`config.mk`:
```
export PLATFORM = asap7
export DESIGN_NAME = mem_stage
export DESIGN_NICKNAME = d
export VERILOG_FILES = /design/src/rtl/mem_stage.sv
export SDC_FILE = /design/constraint.sdc
export NUM_CORES = 1
export LEC_CHECK = 0
export ABC_AREA = 1
export BUFFER_PORTS_ARGS = -buffer_cell BUFx4_ASAP7_75t_R
export CAP_MARGIN = 10
export CORE_ASPECT_RATIO = 1.75
export CORE_MARGIN = 1.5
export CORE_UTILIZATION = 56
export CORNER = TC
export DETAILED_ROUTE_END_ITERATION = 10
export PLACE_DENSITY_LB_ADDON = 0.25
export REMOVE_ABC_BUFFERS = 1
export SLEW_MARGIN = 25
export SYNTH_ARGS = -nofsm -noshare
export SYNTH_HDL_FRONTEND = slang
export SYNTH_SLANG_ARGS = --single-unit
```
`constraint.sdc`:
```
# times in ps, capacitances in fF
create_clock -name clk -period 1330 [get_ports clk]
set_clock_uncertainty 5 [all_clocks]
set_input_delay 133 -clock clk [delete_from_list [all_inputs] [get_ports clk]]
set_output_delay 133 -clock clk [all_outputs]
set_load 5 [all_outputs]
```
`src/rtl/mem_stage.sv`:
```
// MEM stage: runs loads/stores over a req/ack handshake,
// stalls upstream while busy, registers the MEM->WB bundle.
module mem_stage #(
  parameter int MEM_BASE = 1024,
  parameter int TIMEOUT  = 16
) (
  input  logic        clk,
  input  logic        rst,
  input  logic        WB_EN_IN,
  input  logic        MEM_R_EN_IN,
  input  logic        MEM_W_EN_IN,
  input  logic [31:0] PCIn,
  input  logic [31:0] ALUResIn,
  input  logic [31:0] STValIn,
  input  logic [4:0]  destIn,
  output logic        mem_req,
  output logic        mem_we,
  output logic [31:0] mem_addr,
  output logic [31:0] mem_wdata,
  input  logic [31:0] mem_rdata,
  input  logic        mem_ack,
  output logic        freeze,
  output logic        WB_EN,
  output logic        MEM_R_EN,
  output logic [31:0] PC,
  output logic [31:0] ALURes,
  output logic [31:0] MemData,
  output logic [4:0]  dest,
  output logic        mem_err
);

  localparam int CW = (TIMEOUT > 0) ? $clog2(TIMEOUT + 1) : 1;
  localparam logic [CW-1:0] CNT_LAST =
    CW'((TIMEOUT > 0) ? TIMEOUT - 1 : 0);

  typedef enum logic {
    S_IDLE,
    S_BUSY
  } state_t;

  state_t        r_state;
  state_t        w_next;
  logic [CW-1:0] r_cnt;
  logic          w_memop;
  logic          w_tmo;
  logic          w_issue;
  logic          w_done;
  logic          w_abort;
  logic          w_pass;
  logic [31:0]   w_addr;

  assign w_memop = MEM_R_EN_IN | MEM_W_EN_IN;
  assign w_tmo   = (TIMEOUT != 0) && (r_cnt == CNT_LAST);
  assign w_addr  = (ALUResIn - 32'(MEM_BASE)) & 32'hFFFF_FFFC;

  // Next state, stall and per-cycle action strobes
  always_comb begin
    w_next  = r_state;
    w_issue = 1'b0;
    w_done  = 1'b0;
    w_abort = 1'b0;
    freeze  = 1'b0;
    unique case (r_state)
      S_IDLE: begin
        if (w_memop) begin
          freeze  = 1'b1;
          w_issue = 1'b1;
          w_next  = S_BUSY;
        end
      end
      S_BUSY: begin
        if (mem_ack) begin
          w_done = 1'b1;
          w_next = S_IDLE;
        end else if (w_tmo) begin
          w_abort = 1'b1;
          w_next  = S_IDLE;
        end else begin
          freeze = 1'b1;
        end
      end
      default: w_next = S_IDLE;
    endcase
    // Reset releases the pipeline at once, even mid-access.
    if (rst) freeze = 1'b0;
    w_pass = ((r_state == S_IDLE) && !w_memop) || w_done;
  end

  // State register
  always_ff @(posedge clk or posedge rst) begin
    if (rst) r_state <= S_IDLE;
    else     r_state <= w_next;
  end

  // Busy-cycle counter, cleared on issue
  always_ff @(posedge clk or posedge rst) begin
    if (rst) begin
      r_cnt <= '0;
    end else if (w_issue) begin
      r_cnt <= '0;
    end else if ((r_state == S_BUSY) && (w_next == S_BUSY)) begin
      r_cnt <= r_cnt + 1'b1;
    end
  end

  // Memory request interface, held stable while busy
  always_ff @(posedge clk or posedge rst) begin
    if (rst) begin
      mem_req   <= 1'b0;
      mem_we    <= 1'b0;
      mem_addr  <= '0;
      mem_wdata <= '0;
    end else if (w_issue) begin
      mem_req   <= 1'b1;
      mem_we    <= MEM_W_EN_IN;
      mem_addr  <= w_addr;
      mem_wdata <= STValIn;
    end else if (w_done || w_abort) begin
      mem_req   <= 1'b0;
    end
  end

  // MEM->WB bundle: pass on completion, bubble on issue/abort
  always_ff @(posedge clk or posedge rst) begin
    if (rst) begin
      WB_EN    <= 1'b0;
      MEM_R_EN <= 1'b0;
      PC       <= '0;
      ALURes   <= '0;
      MemData  <= '0;
      dest     <= '0;
    end else if (w_pass) begin
      WB_EN    <= WB_EN_IN;
      MEM_R_EN <= MEM_R_EN_IN;
      PC       <= PCIn;
      ALURes   <= ALUResIn;
      dest     <= destIn;
      if (w_done && !mem_we) MemData <= mem_rdata;
    end else if (w_issue || w_abort) begin
      WB_EN    <= 1'b0;
      MEM_R_EN <= 1'b0;
    end
  end

  // Sticky timeout flag
  always_ff @(posedge clk or posedge rst) begin
    if (rst)          mem_err <= 1'b0;
    else if (w_abort) mem_err <= 1'b1;
  end

endmodule
```
==> flow_summary.toml, run 1 <==
[outcome]
status = "completed"

[timing]
min_period_ps = 574
setup_tns_ps = 0
report.final.slew_viol_count = 0
worst-slew-pin-transition_ps = 227
fin_crit_sh = 0.432
rsz0062_at_grt = "false"
fmax_mhz = 1740
relSlewSlack = 0.290
finalSetupViolCount = 0
final_hold_viol_count = 0

[drt]
wl_mm = 2.91
vias = 8954
dr.pass1.iters = 4
drc_errors = 0
route.m3.wl_mm = 1.43
ant_nets = 0
wl_m2_um = 877
post_drt_wl_per_cell_um = 2.00
routed_via_density = 6.15
drt_iter0_drc = 207
wl_m4_um = 389

[logic_synthesis]
ys_types = 31
yosysSeqAreaShare = 0.559
synth_area_leaders = "DFFASRHQNx1, AO21x1, INVx1"
synth_compound_area_frac = 0.159
synth_most_common_cell = "INVx1"
synth_common_cells = "INVx1, DFFASRHQNx1, AO21x1"
avgSynthCellArea_um2 = 0.141
synth_comb_area_leader = "simple AND/OR/NAND/NOR gates"
synth_xor_area_frac = 0.00828
syn_inst = 839
ys_seq_elements = 174
yosysTopAreaCell = "DFFASRHQNx1"
syn_area_um2 = 118
synthSimpleGateAreaFrac = 0.168
synth_top_area_frac = 0.559
synthAdderAreaFrac = 0
ys.flop_type = "DFFASRHQNx1"
ys_warn_count = 1
ys_async_sr_fraction = 1.00

[power]
ir_drop_mv = 2.63
power_mw = 0.750
power.leakage_nw = 114
powerDensity_nw_per_um2 = 4570

[floorplanning]
ios = 310
chipWidth_um = 14.0
dieArea_um2 = 310
die_h_um = 22.2
row_count = 70
start_util = 0.572
core-area_um2 = 206

[worst_setup_path]
reg2reg_to = "mem_wdata[23]"
path_class = "flop to output port"
crit_path_max_fanout = 72
crit_chain = "NOR2x1 > INVx2 > BUFx3 > AO21x1 > NAND2x2 > AND2x4 > BUFx4"
critPathCaptureType = "output port"
cp_slowest_cell = "AO21x1"
reg2regPathDepth = 6
start_kind = "flop"
cp.arrival_ps = 436
cpPeakStageDelay_ps = 76
rr_startpoint = "r_state"
cp.required_ps = 1192
r2r_slack_ps = 934

[clock_tree]
h-tree-depth = 4
cts_tree = "built"
insertion_delay_ps = 84
root_buffer = "BUFx4"
path_clk_slew_ps = 16
cts_num_sinks = 174
clock_path_buffers = 2
cts_made_buffers = 17
ctsHoldBuffers = 0
cts_setup_buffers = 0
post_cts_resized = 0

[global_routing]
grt_pass1_wl_mm = 4.45
gr-usage-all-layers = 0.113
grt_pass1_vias = 8493
grt-ovfl-total = 0
grt_max_degree = 138

[min_path]
whs_path_depth = 1
hold_start = "MEM_R_EN"
min_delay_worst_endpoint = "MEM_R_EN"
min_path_type = "flop to flop"

[final_layout]
final_nets = 1443
syn_to_final_growth_pct = 39.0
final_cell_area_um2 = 164
drive_gt1_frac = 0.325
stdcell_count = 1457
antenna_cells = 0
final_core_util = 0.795

[placement]
dpl.cell_count = 1423
dpl.hpwl_mm = 2.25
finalWeightedCongestion = 0.551
place_area_um2 = 158
io_buffers = 307

[flow_run]
drv_cap = 0
cell families after synthesis:
kind of cell / after synthesis
flops: 174
xor+xnor: 6
buf+inv: 241
other cells: 2
simple gates: 217
compound gates: 199
worst max path at each step:
stage,start,end,slack [ps],cells after the start
2_1_floorplan,MEM_W_EN_IN,mem_addr[27],309,5
3_3_place_gp,mem_ack,freeze,779,8
3_5_place_dp,mem_ack,freeze,776,8
4_1_cts,r_state,freeze,758,7
5_1_grt,r_state,freeze,743,7
6_report,r_state,freeze,756,7
flip-flops by register name (all words and copies together), names as in the netlist, 5 cells and up:
signal,count
ALURes,32
MemData,32
PC,32
mem_wdata,32
mem_addr,30
dest,5
r_cnt,5
cell usage in the layout (no fill, tap or decap), types with 2 or more instances in the layout:
cell type,netlist,routed
NAND3x1,3,3
TIELOx1,1,2
AND2x2,51,51
DFFASRHQNx1,174,174
BUFx2,28,5
INVx3,0,3
NAND2x1,18,18
AOI22x1,2,2
AND3x1,70,70
BUFx24,0,2
OA22x2,3,3
AO21x1,156,156
XOR2x2,4,4
INVx4,0,6
TIEHIx1,1,174
BUFx3,12,5
INVx1,194,192
NOR2x2,4,4
NAND2x2,3,3
BUFx4,0,308
BUFx10,0,16
AOI21x1,8,8
OAI21x1,21,21
NOR3x1,2,2
INVx2,2,3
NOR2x1,64,64
OA21x2,6,6
stage by stage:
step                      setup WS [ps]  hold slack [ps]
final                               756             50.6
after global routing                743             52.9
after CTS                           758             50.9
after detailed placement            776             51.4
after global placement              779             51.5
after floorplan                     309             49.0
power by group:
group,switching [mW],internal [mW],total (mW)
Sequential,0.0255,0.222,0.248
Combinational,0.213,0.170,0.384
Clock,0.0571,0.0616,0.119
Total,0.296,0.454,0.750
area by class of cell:
| type | instances | area (um^2) |
|---|---|---|
| Tap cell | 140 | 4.08 |
| Clock inverter | 9 | 0.758 |
| Inverter | 196 | 8.66 |
| Sequential cell | 174 | 66.0 |
| Timing Repair Buffer | 317 | 33.4 |
| Clock buffer | 23 | 3.91 |
| Tie cell | 176 | 7.70 |
| Fill cell | 979 | 42.2 |
| Multi-Input combinational cell | 422 | 39.6 |
worst max-delay path: cells and delay by family, from the launching register on:
family | cells | cell delay (ps)
AND/OR/NAND/NOR | 3 | 68
AO/OA/AOI/OAI | 1 | 76
flip-flops | 1 | 73
buffers and inverters | 3 | 113
layer usage:
layer	up-vias	share of wire	track usage
M1	3320	-	-
M2	4736	0.30	0.222
M3	706	0.49	0.229
M4	192	0.13	0.0554
M5	0	0.073	0.0491
M6	0	0	0
M7	-	0	0
Note: power is estimated with default switching activity, not from simulation.
==> inputs of run 2 (changes only) <==
CORE_UTILIZATION = 52   (was 56)
clock period = 535 ps   (was 1330 ps; I/O delays follow)
==> run 2 against run 1 <==
Setup slack worse by 670 ps. Clock-buffer cell count is 5 higher. Sequential share of layout area is 2.0 points lower. Largest power group unchanged. Routed wire length up 6.6%. Highest routed layer unchanged. First-iteration DRC count down 4.8%. Non-clock buffer count increased by 116. Combinational power grew to 2.5 times the previous value. Final area grew 5.2%. Critical path type unchanged. Critical endpoint unchanged.
==> flow_summary.toml, run 2 (synthesis gave the netlist of run 1 again) <==
[timing]
rsz0062_at_grt = "false"
setup_tns_ps = 0
final_hold_viol_count = 0
fmax_mhz = 2250
holdWs_ps = 5.45
fin_crit_sh = 0.831
finalSetupViolCount = 0
min_period_ps = 445
relSlewSlack = 0.207
report.final.slew_viol_count = 0
worst-slew-pin-transition_ps = 254
fin_ws_ps = 90.3

[power]
power_mw = 1.91
ir_drop_mv = 3.05
power.leakage_nw = 121
powerDensity_nw_per_um2 = 11100

[worst_setup_path]
cp.required_ps = 477
path_class = "flop to output port"
cp.arrival_ps = 386
crit_path_max_fanout = 122
r2r_slack_ps = 136
critPathCaptureType = "output port"
start_kind = "flop"

[placement]
finalWeightedCongestion = 0.550
pre_cts_slack_ps = 155
dpl.cell_count = 1428
place_area_um2 = 159
io_buffers = 307
dpl.hpwl_mm = 2.28

[final_layout]
antenna_cells = 0
final_nets = 1559
seq_area_um2 = 66.0
drive_gt1_frac = 0.379
stdcell_count = 1578
fillers = 983
syn_to_final_growth_pct = 46.2
final_cell_area_um2 = 172
multi_input_area_um2 = 39.6
final_core_util = 0.772
final_common_cell = "BUFx4"
layout_common_cells = "BUFx4, INVx1, DFFASRHQNx1, TIEHIx1, AO21x1"

[drt]
drc_errors = 0
drt_iter0_drc = 197
post_drt_wl_per_cell_um = 1.97
dr.pass1.iters = 4
top_layer_used = "M5"
vias = 9423
route.m3.wl_mm = 1.59
routed_via_density = 5.97
wl_m2_um = 940
wl_mm = 3.10
wl_m4_um = 395
ant_nets = 0

[clock_tree]
cts_made_buffers = 17
h-tree-depth = 4
root_buffer = "BUFx4"
cts_tree = "built"
post_cts_resized = 0
insertion_delay_ps = 85
path_clk_slew_ps = 16
cts_setup_buffers = 0
cts_num_sinks = 174
clock_path_buffers = 2

[outcome]
status = "completed"

[floorplanning]
ios = 310
dieArea_um2 = 330
chipWidth_um = 14.4
start_util = 0.528
core-area_um2 = 224
die_h_um = 22.9
row_count = 73

[min_path]
min_path_type = "primary input to flop"

[flow_run]
drv_cap = 0

[global_routing]
grt-ovfl-total = 0
grt_pass1_wl_mm = 4.76
grt_max_degree = 133
grt_pass1_vias = 9031
gr-usage-all-layers = 0.113
[run 2: cell count changes in the layout (fill, tap and decap cells not counted), sizes merged]
cell / change
BUF: +121
INV: -6
[run 2: where the power goes]
group	internal, mW	switching [mW]	total (mW)	leakage [nW]
Combinational	0.428	0.540	0.968	84.0
Clock	0.187	0.135	0.322	7.39
Sequential	0.552	0.0649	0.617	29.9
Total	1.17	0.740	1.91	121
[run 2: final cells by class]
class / instances / area share
clock buffer: 28 / 0.0287
clock inverter: 3 / 0.00144
timing repair buffer: 433 / 0.239
tie: 176 / 0.0446
multi-input combinational: 422 / 0.229
tap: 146 / 0.0247
sequential: 174 / 0.382
inverter: 196 / 0.0502
[run 2: path summary, 6_finish.rpt]
| kind | from | depth (start not counted) | endpoint |
|---|---|---|---|
| max reg2reg | r_state | 4 | mem_wdata[31] |
| min reg2reg | mem_addr[30] | 1 | mem_addr[30] |
| max | r_state | 5 | freeze |
| min in group asynchronous | rst | 3 | mem_wdata[10] |
| max in group asynchronous | rst | 4 | mem_err |
| min | ALUResIn[19] | 3 | ALURes[19] |
[run 2: repair_timing]
action                                  in CTS  in global routing
hold endpoints to repair                   137                 21
hold buffers                                98                 21
endpoints found under the setup margin       0                  0
[run 2: per-layer routing]
metal / vias to the layer above / global-route usage
M7: - / 0
M6: 0 / 0
M5: 0 / 0.0469
M4: 176 / 0.0543
M3: 758 / 0.237
M2: 4939 / 0.218
M1: 3550 / -
[run 2: critical path, stage by stage (launching register included)]
cell and delay (ps):
DFFASRHQNx1 72, OAI21x1 57, BUFx6f 68, NAND2x2 39
AND2x4 25, BUFx4 28
==> inputs of run 3 (changes only) <==
CORE_UTILIZATION = 47   (was 52)
clock period = 375 ps   (was 535 ps; I/O delays follow)
==> run 3 against run 2 <==
Sequential share of layout area shrank 2.4 points. Combinational power up 47%. First-iteration DRC count increased by 20%. Routed wire length rose by 7.4%. Global-route usage fell by 0.21 points. Critical path depth increased by 2. Critical path type unchanged.
==> flow_summary.toml, run 3 (synthesis gave the netlist of run 1 again) <==
[outcome]
status = "completed"

[worst_setup_path]
rr_startpoint = "r_state"
start_kind = "flop"
cpPeakStageDelay_ps = 63
reg2regPathDepth = 4
cp.required_ps = 333
cp-endpoint = "freeze"
reg2reg_to = "ALURes[1]"
cp.arrival_ps = 317
r2r_slack_ps = 60
startpoint = "r_cnt[0]"
path_common_cell = "NOR2x1"
critPathCaptureType = "output port"
cp_slowest_cell = "DFFASRHQNx1"
crit_chain = "NOR2x1 > NAND2x1 > NOR2x1 > AO21x1 > NAND2x2 > AND2x4 > BUFx4"
crit_path_max_fanout = 3
path_class = "flop to output port"

[clock_tree]
insertion_delay_ps = 87
h-tree-depth = 4
path_clk_slew_ps = 17
post_cts_resized = 0
cts_num_sinks = 174
cts_made_buffers = 17
root_buffer = "BUFx4"
cts_tree = "built"
clock_path_buffers = 2

[drt]
vias = 10300
post_drt_wl_per_cell_um = 1.91
routed_via_density = 5.91
drt_iter0_drc = 236
route.m3.wl_mm = 1.69
wl_m2_mm = 1.04
ant_nets = 0
drc_errors = 0
wl_m4_um = 417
dr.pass1.iters = 4
top_layer_used = "M5"
wl_mm = 3.33

[global_routing]
grt_pass1_vias = 9791
gr-usage-all-layers = 0.111
grt_max_degree = 95
grt-ovfl-total = 0
grt_pass1_wl_mm = 5.15

[min_path]
min_path_type = "primary input to flop"
hold_start = "ALUResIn[15]"
whs_path_depth = 4

[timing]
finalSetupViolCount = 0
report.final.slew_viol_count = 0
relSlewSlack = 0.427
fin_crit_sh = 0.958
final_hold_viol_count = 0
holdWs_ps = 5.10
min_period_ps = 359
setup_tns_ps = 0
worst-slew-pin-transition_ps = 183
fmax_mhz = 2780
rsz0062_at_grt = "false"

[floorplanning]
die_h_um = 24.0
row_count = 77
dieArea_um2 = 359
chipWidth_um = 15.0
start_util = 0.475
core-area_um2 = 248
ios = 310

[final_layout]
layout_common_cells = "BUFx4, BUFx2, INVx1"
final_core_util = 0.743
syn_to_final_growth_pct = 56.2
final_nets = 1717
drive_gt1_frac = 0.441
antenna_cells = 0
final_common_cell = "BUFx4"

[power]
powerDensity_nw_per_um2 = 15000
power.leakage_nw = 133
ir_drop_mv = 4.97

[flow_run]
drv_cap = 0

[placement]
io_buffers = 307
finalWeightedCongestion = 0.568
dpl.hpwl_mm = 2.26
[run 3: changes by cell type in the layout (fill, tap and decap cells not counted)]
cell     delta
BUFx2     +146
BUFx3       +6
BUFx6f      +5
INVx4       +5
BUFx8       -4
BUFx12f     -2
BUFx10      +1
INVx5       +1
INVx6       +1
[run 3: what timing repair did]
action                                  4_1_cts  5_1_grt
cloned                                        0        0
pin swaps                                     0        1
setup buffers                                 1        1
endpoints found under the setup margin        1        1
hold endpoints to repair                    207       21
hold buffers                                252       17
[run 3: worst min path at each step]
stage | end | slack, ps
3_5_place_dp | mem_addr[21] | 51
3_3_place_gp | MEM_R_EN | 51
4_1_cts | PC[28] | 0.2
2_1_floorplan | mem_addr[27] | 35
6_report | ALURes[15] | 5
5_1_grt | PC[2] | 0.1
[run 3: area by class of cell]
type / instances / area [um^2]
multi-input cells: 422 / 39.6
tie cells: 176 / 7.70
flip-flops and latches: 174 / 66.0
clock inverters: 10 / 0.904
clock buffers: 22 / 4.36
fillers: 1091 / 63.9
well taps: 154 / 4.49
inverters: 196 / 8.66
repair buffers: 591 / 52.6
[run 3: per-stage QoR]
stage	instance area, um^2	setup slack, ps	instances	power, mW
4_1_cts	183	12.7	1727	2.76
2_1_floorplan	122	-550	968	1.77
3_5_place_dp	159	81.4	1442	2.24
5_1_grt	184	0.144	1745	2.84
3_3_place_gp	159	84.8	1442	2.23
6_report	184	15.8	1745	2.76
[run 3: worst max-delay path, delay by kind of cell (launching register included)]
kind	cells	cell delay, ps
buffers and inverters	1	28
AND/OR/NAND/NOR	5	103
AO/OA/AOI/OAI	1	34
flip-flops	1	63
[run 3: where the power goes]
group / total [mW] / internal (mW) / leakage, nW / switching [mW]
clock: 0.467 / 0.253 / 7.57 / 0.214
combinational: 1.42 / 0.631 / 95.1 / 0.784
sequential: 0.879 / 0.787 / 29.9 / 0.0919
[run 3: per-layer routing]
metal | vias to the layer above | GRT usage
M5 | 0 | 0.0422
M4 | 162 | 0.0502
M6 | 0 | 0
M3 | 833 | 0.233
M1 | 3867 | -
M7 | - | 0
M2 | 5446 | 0.219
